--- src/rtl/branch_unit_pkg.sv ---
// Shared constants for the RV32I branch resolution unit.
// funct3 encodings and PC sizing used by branch_unit and branch_cmp.
package branch_unit_pkg;

  localparam int XLEN = 32;

  localparam logic [XLEN-1:0] PC_STEP = 32'd4;

  localparam logic [2:0] BR_BEQ  = 3'b000;
  localparam logic [2:0] BR_BNE  = 3'b001;
  localparam logic [2:0] BR_BLT  = 3'b100;
  localparam logic [2:0] BR_BGE  = 3'b101;
  localparam logic [2:0] BR_BLTU = 3'b110;
  localparam logic [2:0] BR_BGEU = 3'b111;

endpackage

--- src/rtl/branch_unit_cmp.sv ---
// Combinational RV32I branch condition evaluator.
// Reserved funct3 codes 010/011 always evaluate false.
module branch_cmp
  import branch_unit_pkg::*;
(
  input  logic [XLEN-1:0] rsdata_a,
  input  logic [XLEN-1:0] rsdata_b,
  input  logic [2:0]      ctrl,
  output logic            comp_res,
  output logic            signed_en
);

  logic eq;
  logic lt;

  assign signed_en = ~ctrl[1];
  assign eq = (rsdata_a == rsdata_b);

  // one comparator shared by the signed and unsigned forms
  assign lt = signed_en
    ? ($signed(rsdata_a) < $signed(rsdata_b))
    : (rsdata_a < rsdata_b);

  always_comb begin
    comp_res = 1'b0;
    unique case (ctrl)
      BR_BEQ:  comp_res = eq;
      BR_BNE:  comp_res = ~eq;
      BR_BLT:  comp_res = lt;
      BR_BGE:  comp_res = ~lt;
      BR_BLTU: comp_res = lt;
      BR_BGEU: comp_res = ~lt;
      3'b010:  comp_res = 1'b0;
      3'b011:  comp_res = 1'b0;
    endcase
  end

endmodule

--- src/rtl/branch_unit.sv ---
// Execute-stage branch/jump resolution: next PC and redirect flag,
// registered one cycle after the operands are presented.
module branch_unit
  import branch_unit_pkg::*;
(
  input  logic            clk,
  input  logic            rst_n,
  input  logic [XLEN-1:0] pc,
  input  logic [XLEN-1:0] imm,
  input  logic [XLEN-1:0] rsdata_a,
  input  logic [XLEN-1:0] rsdata_b,
  input  logic [2:0]      ctrl,
  input  logic            jump_en,
  output logic [XLEN-1:0] next_pc,
  output logic            taken
);

  logic            comp_res;
  logic [XLEN-1:0] target;
  logic [XLEN-1:0] fall;
  logic [XLEN-1:0] next_pc_d;
  logic [XLEN-1:0] next_pc_q;
  logic            taken_d;
  logic            taken_q;

  branch_cmp u_cmp (
    .rsdata_a  (rsdata_a),
    .rsdata_b  (rsdata_b),
    .ctrl      (ctrl),
    .comp_res  (comp_res),
    .signed_en ()
  );

  // both adders wrap modulo 2^32 by construction
  assign target = pc + imm;
  assign fall   = pc + PC_STEP;

  assign taken_d   = jump_en | comp_res;
  assign next_pc_d = taken_d ? target : fall;

  always_ff @(posedge clk or negedge rst_n) begin
    if (!rst_n) begin
      next_pc_q <= '0;
      taken_q   <= 1'b0;
    end else begin
      next_pc_q <= next_pc_d;
      taken_q   <= taken_d;
    end
  end

  assign next_pc = next_pc_q;
  assign taken   = taken_q;

endmodule

--- config.mk ---
export PLATFORM = ihp-sg13g2
export DESIGN_NAME = branch_unit
export DESIGN_NICKNAME = d
export VERILOG_FILES = /design/src/rtl/branch_unit_pkg.sv /design/src/rtl/branch_unit_cmp.sv /design/src/rtl/branch_unit.sv
export SDC_FILE = /design/constraint.sdc
export NUM_CORES = 1
export LEC_CHECK = 0
export ABC_AREA = 1
export BUFFER_PORTS_ARGS = -buffer_cell sg13g2_buf_2
export CELL_PAD_IN_SITES_DETAIL_PLACEMENT = 0
export CELL_PAD_IN_SITES_GLOBAL_PLACEMENT = 2
export CORE_UTILIZATION = 28
export DETAILED_ROUTE_END_ITERATION = 8
export PLACE_DENSITY_LB_ADDON = 0.1
export SLEW_MARGIN = 20
export SYNTH_ARGS = -nofsm -noshare
export SYNTH_HDL_FRONTEND = slang
export SYNTH_SLANG_ARGS = --single-unit
--- constraint.sdc ---
create_clock -name clk -period 3.1 [get_ports clk]
set_clock_uncertainty 0.05 [all_clocks]
set_input_delay 0.31 -clock clk [delete_from_list [all_inputs] [get_ports clk]]
set_output_delay 0.31 -clock clk [all_outputs]
set_load 0.1 [all_outputs]
==> results.py, run 1 <==
metrics = {
    "run_status": {
        "status": "finished clean",
    },
    "synth": {
        "syn_nets": 832,
        "synth_top_cell_by_area": "dfrbpq_1",
        "yosysTopAreaCellShare_pct": 22.8,
        "seq_area_frac_synth_pct": 22.8,
        "ys_top_cells_by_area": "dfrbpq_1 (23%), nand2_1 (16%), inv_1 (9.7%)",
        "ys_ff_latch": 33,
        "syn-instance-count": 698,
        "synth_warnings": 1,
        "ys_types": 29,
        "synthTopCellsByCount": "nand2_1 (158), inv_1 (127), nand3_1 (57)",
        "syn_area_sq_mm": 0.00710,
        "synth.most_common_cell": "nand2_1",
        "avgSynthCellArea_sq_um": 10.2,
        "synth_flop_cell": "dfrbpq_1",
    },
    "cells_and_area": {
        "syn_to_final_growth_pct": 38.2,
        "diodes": 0,
        "drive_above_1_share_pct": 25.7,
        "nNetsFinal": 1125,
        "fill_cells": 1733,
        "layout.cells.non_filler": 996,
        "multi_input_comb_area_sq_mm": 0.00466,
        "utilization_pct": 39.8,
        "seq_area_sq_mm": 0.00162,
    },
    "global_routing": {
        "antenna_found_initial": 0,
        "grt_overflow": 0,
        "grt_max_degree": 9,
        "grt_pass1_vias": 5071,
        "grt_usage_pct": 6.76,
        "grt_pass1_wl_um": 29600,
    },
    "setup_path": {
        "cp-end-kind": "register",
        "cp_max_fo": 3,
        "required_ns": 3.10,
        "crit_end": "next_pc[16]",
        "cp_slowest_cell": "o21ai_1",
        "path_class": "primary input to register",
        "critPathLaunchType": "primary input",
        "slowest_delay_ns": 0.14,
        "critical_path_arrival_ns": 3.07,
        "crit_path_frequent_cell": "buf_1",
        "critPathLaunch": "imm[0]",
    },
    "pwr": {
        "power_density_mw_per_mm2": 176,
        "power.leakage_nw": 953,
        "total_power_mw": 1.72,
        "peakVddDrop_mv": 2.51,
    },
    "floorplan": {
        "core_sq_mm": 0.0246,
        "pin_count": 167,
        "die_w_um": 194,
        "rows": 41,
        "initial_core_util_pct": 28.8,
        "dieArea_sq_mm": 0.0377,
        "nWellTaps": 0,
        "die_h_um": 194,
    },
    "sta": {
        "tightest_slew_ns": 0.244,
        "drv_fanout": 0,
        "post-route-min-period_ns": 3.07,
        "rsz0062_at_grt": "yes",
        "fmax_ghz": 0.326,
        "hold_ws_ns": 0.266,
        "hold_viol": 0,
        "worst_slack_ns": 0.0321,
        "fin_crit_sh_pct": 99.0,
        "maxSlewHeadroom_pct": 90.3,
        "drv_slew": 0,
        "finalSetupViolations": 0,
    },
    "placement": {
        "portBuffers": 166,
        "gp_congestion": 0.575,
        "dp_hpwl_um": 17100,
        "placed_cells": 931,
        "place_ws_ns": -0.108,
    },
    "worst_hold_path": {
        "hp-class": "primary input to register",
    },
    "cts": {
        "root_buffer": "buf_8",
        "cts_buffers": 9,
        "cts-htree-levels": 3,
        "cts_tree": "built",
        "cts_buffer_depth": 2,
        "cts.sinks": 33,
        "cts.clk_slew.worst_paths_ns": 0.03,
        "postCtsHoldBufs": 0,
    },
    "routing": {
        "wl_per_cell_um": 20.3,
        "dr.pass1.iters": 4,
        "route.metal3.wl_um": 9090,
        "drt_wl_total_um": 20200,
        "routed-wl-metal4_um": 191,
        "drt_iter0_drc": 155,
        "drc": 0,
        "wl_metal2_um": 10900,
        "num_vias": 5003,
        "postRouteAntennaNets": 0,
        "via_per_inst": 5.02,
    },
    "job": {
        "drv_cap": 0,
    },
}
-- state kept, by name, summed over array words and instances (netlist names) --
name and cells:
next_pc 32, taken 1
-- power by group --
group | internal [mW] | total, mW | switching (mW)
Sequential | 0.650 | 0.663 | 0.0133
Combinational | 0.226 | 0.692 | 0.467
Clock | 0.220 | 0.369 | 0.148
Total | 1.10 | 1.72 | 0.628
-- repair_timing --
action                     in CTS  in global routing
setup buffers                   0                 49
setup endpoints to repair       0                  5
resized for setup               0                 14
-- worst min path at each step --
stage	startpoint	end	slack, ns	cells past startpoint
after CTS	pc[2]	next_pc[2]	0.25	2
after global routing	pc[2]	next_pc[2]	0.25	2
final	pc[2]	next_pc[2]	0.27	2
after floorplan	pc[2]	next_pc[2]	0.34	1
after detailed placement	pc[2]	next_pc[2]	0.45	2
after global placement	pc[2]	next_pc[2]	0.44	2
-- cells in the final DEF (no fill, tap or decap), drive strengths merged --
cell	synthesis	routed
nor2	62	62
xnor2	13	13
nand3b	11	11
a22oi	11	11
nor2b	11	11
and4	1	1
nor4	1	1
or2	1	1
a21o	1	1
nor3	6	6
a21oi	39	39
inv	142	149
nand3	57	57
and3	2	2
nand2	183	183
o21ai	51	51
nand4	8	8
buf	6	297
dfrbpq	33	33
nand2b	53	53
and2	1	1
xor2	5	5
-- kinds of logic (layout without fill, tap and decap cells) --
logic type / count (synthesis) / in the layout / share of synthesized area, %
XOR/XNOR: 18 / 18 / 3.68
AO/OA/AOI/OAI: 102 / 102 / 13.4
AND/OR/NAND/NOR: 397 / 397 / 48.2
buffers and inverters: 148 / 446 / 12.0
flip-flops: 33 / 33 / 22.8
-- layout make-up --
cell class	instances	share of cell area [%]
Inverter	142	8.16
Clock buffer	9	2.16
Timing Repair Buffer	288	25.3
Multi-Input combinational cell	517	47.5
Clock inverter	7	0.388
Sequential cell	33	16.5
-- stage by stage --
step,setup TNS (ns),instance area (sq um)
6_report,0,9810
4_1_cts,0,9340
5_1_grt,-0.863,9810
3_3_place_gp,-0.109,9090
3_5_place_dp,-0.187,9090
2_1_floorplan,0,7100
-- worst max-delay path, delay by kind of cell --
kind / cells / cell delay, ns
compound gates: 2 / 0.19
simple gates: 17 / 1.33
buf+inv: 18 / 1.25
-- layer usage --
metal | vias to the layer above | part of all wire, % | GRT usage (%)
Metal1 | 2791 | - | -
Metal2 | 2163 | 54 | 15.9
Metal3 | 45 | 45 | 11.5
Metal4 | 4 | 0.94 | 0
Metal5 | - | 0.054 | 0
Note: power is estimated with default switching activity, not from simulation.
==> run 2: changes to the inputs <==
- ABC_AREA: 1 -> unset
- CORE_UTILIZATION: 28 -> 31
- RECOVER_POWER: unset -> 25
==> run 2 against run 1 <==
Via count shrank 3.9%. Non-clock buffer count shrank 107. Fmax grew 14%. Core utilization shrank 2.7 points. First-iteration DRC count grew 43%. Sequential share of layout area grew 0.58 points. Highest routed layer is now Metal4.
==> results.py, run 2 <==
metrics = {
    "routing": {
        "drt_iter0_drc": 221,
        "wl_per_cell_um": 25.6,
        "postRouteAntennaNets": 0,
        "top_layer_used": "Metal4",
        "via_per_inst": 5.84,
        "drc": 0,
        "routed-wl-metal4_um": 249,
        "drt_wl_total_um": 21100,
        "dr.pass1.iters": 4,
        "route.metal3.wl_um": 9650,
        "wl_metal2_um": 11200,
        "num_vias": 4808,
    },
    "setup_path": {
        "required_ns": 3.10,
        "path_class": "primary input to register",
        "cp-end-kind": "register",
        "critical_path_arrival_ns": 2.68,
        "cp_max_fo": 8,
        "critPathLaunchType": "primary input",
    },
    "synth": {
        "synth_warnings": 1,
        "syn-instance-count": 659,
        "synth_compound_area_share_pct": 18.7,
        "ys_types": 34,
        "synth_top_cell_by_area": "dfrbpq_1",
        "synth_comb_area_leader": "simple AND/OR/NAND/NOR gates",
        "syn_nets": 793,
        "avgSynthCellArea_sq_um": 12.2,
        "ys_top_cells_by_area": "dfrbpq_1 (20%), xnor2_1 (9.2%), o21ai_1 (6.9%)",
        "synth_flop_cell": "dfrbpq_1",
        "syn_area_sq_mm": 0.00807,
        "synth_xor_area_share_pct": 15.3,
        "seq_area_frac_synth_pct": 20.0,
        "synth_mux_area_share_pct": 2.02,
        "ys_ff_latch": 33,
        "synthSimpleGateAreaFrac_pct": 36.2,
        "yosysTopAreaCellShare_pct": 20.0,
        "synth.most_common_cell": "o21ai_1",
        "synthTopCellsByCount": "o21ai_1 (61), nand2_1 (59), nor2_1 (57)",
    },
    "sta": {
        "finalSetupViolations": 0,
        "tightest_slew_ns": 0.425,
        "maxSlewHeadroom_pct": 83.0,
        "fmax_ghz": 0.373,
        "post-route-min-period_ns": 2.68,
        "fin_crit_sh_pct": 86.5,
        "drv_fanout": 0,
        "fin_setup_tns_ns": 0,
        "hold_viol": 0,
        "rsz0062_at_grt": "no",
        "drv_slew": 0,
    },
    "floorplan": {
        "rows": 42,
        "core_sq_mm": 0.0255,
        "dieArea_sq_mm": 0.0386,
        "nWellTaps": 0,
        "die_h_um": 196,
        "initial_core_util_pct": 31.6,
        "die_w_um": 196,
        "pin_count": 167,
    },
    "job": {
        "drv_cap": 0,
    },
    "cells_and_area": {
        "layout_common_cells": "buf_2 (160), o21ai_1 (61), nand2_1 (59)",
        "post-route-cell-area_sq_mm": 0.00947,
        "nNetsFinal": 952,
        "syn_to_final_growth_pct": 17.4,
        "layout.cells.non_filler": 823,
        "diodes": 0,
        "fill_cells": 1739,
        "largest_register_ffs": 32,
        "drive_above_1_share_pct": 21.5,
        "final_common_cell": "buf_2",
    },
    "run_status": {
        "status": "finished clean",
    },
    "pwr": {
        "power_density_mw_per_mm2": 197,
        "swShare_pct": 38.2,
        "p_clk_share_pct": 19.0,
        "p_int_mw": 1.15,
        "power.leakage_nw": 1040,
        "peakVddDrop_mv": 4.56,
        "pwr-share-seq_pct": 37.2,
        "switchingPower_mw": 0.715,
        "combPwrFrac_pct": 43.9,
    },
    "cts": {
        "postCtsHoldBufs": 0,
        "cts_buffers": 9,
        "post-cts-setup-buffers": 0,
        "cts.sinks": 33,
        "cts_tree": "built",
        "cts-htree-levels": 3,
        "root_buffer": "buf_8",
        "cts.clk_slew.worst_paths_ns": 0.03,
        "cts_buffer_depth": 2,
        "cts-resized-gates": 0,
    },
    "worst_hold_path": {
        "hp-class": "primary input to register",
        "holdPathStages": 2,
    },
    "global_routing": {
        "grt_pass1_vias": 5031,
        "grt_max_degree": 9,
        "antenna_found_initial": 0,
        "grt_usage_pct": 7.15,
        "grt_overflow": 0,
        "grt_pass1_wl_um": 32600,
    },
    "placement": {
        "gp_congestion": 0.578,
        "portBuffers": 166,
        "placed_area_sq_mm": 0.00924,
        "dp_hpwl_um": 18300,
        "placed_cells": 807,
    },
}
## run 2: routing by layer
metal | vias to the layer above | track usage [%]
Metal1 | 2626 | -
Metal2 | 2126 | 17.6
Metal3 | 56 | 11.6
Metal4 | 0 | 0
Metal5 | - | 0
## run 2: path summary, 6_finish.rpt
kind                       slack, ns         start     endpoint
worst max-delay path            0.42  rsdata_b[20]  next_pc[20]
worst min-delay path            0.24        pc[31]  next_pc[31]
max in group asynchronous       2.07         rst_n  next_pc[13]
min in group asynchronous       0.41         rst_n  next_pc[23]
## run 2: kinds of logic (layout without fill, tap and decap cells)
logic type / after synthesis / count (layout)
AND/OR/NAND/NOR: 321 / 321
AO/OA/AOI/OAI: 146 / 146
XOR/XNOR: 85 / 85
buffers and inverters: 65 / 229
flip-flops: 33 / 33
multiplexers: 9 / 9
## run 2: critical path, cell delays in order
cell and delay (ns):
buf_2 0.09, xor2_1 0.10, nor4_1 0.23, nand4_1 0.25, or3_1 0.21, nor4_1 0.13
a221oi_1 0.11, and3_1 0.11, a221oi_1 0.12, o21ai_1 0.10, and2_1 0.09, and2_1 0.13
inv_2 0.08, buf_1 0.16, buf_2 0.17, mux2_1 0.18, xnor2_1 0.09
## run 2: power by group through the flow
stage | registers [mW] | clock network [mW] | logic, mW
2_1_floorplan | 1.01 | 0 | 0.306
3_3_place_gp | 0.700 | 0 | 0.828
3_5_place_dp | 0.700 | 0 | 0.829
4_1_cts | 0.696 | 0.365 | 0.831
5_1_grt | 0.700 | 0.381 | 0.879
6_report | 0.695 | 0.355 | 0.820
## run 2: cell type report
| cell class | instances | area, sq um | share of cell area [%] |
|---|---|---|---|
| Multi-Input combinational cell | 561 | 5830 | 61.5 |
| Timing Repair Buffer | 181 | 1600 | 16.9 |
| Sequential cell | 33 | 1620 | 17.1 |
| Clock inverter | 7 | 38.1 | 0.402 |
| Clock buffer | 9 | 212 | 2.24 |
| Inverter | 32 | 176 | 1.86 |
## run 2: per-stage QoR
step / hold slack (ns) / power (mW) / util (%) / setup WS [ns]
after global routing: 0.227 / 1.96 / 37.1 / 0.180
after global placement: 0.422 / 1.53 / 36.2 / 0.327
after floorplan: 0.339 / 1.32 / - / 0.623
after CTS: 0.227 / 1.89 / 37.2 / 0.429
final: 0.238 / 1.87 / 37.1 / 0.419
after detailed placement: 0.419 / 1.53 / 36.2 / 0.238
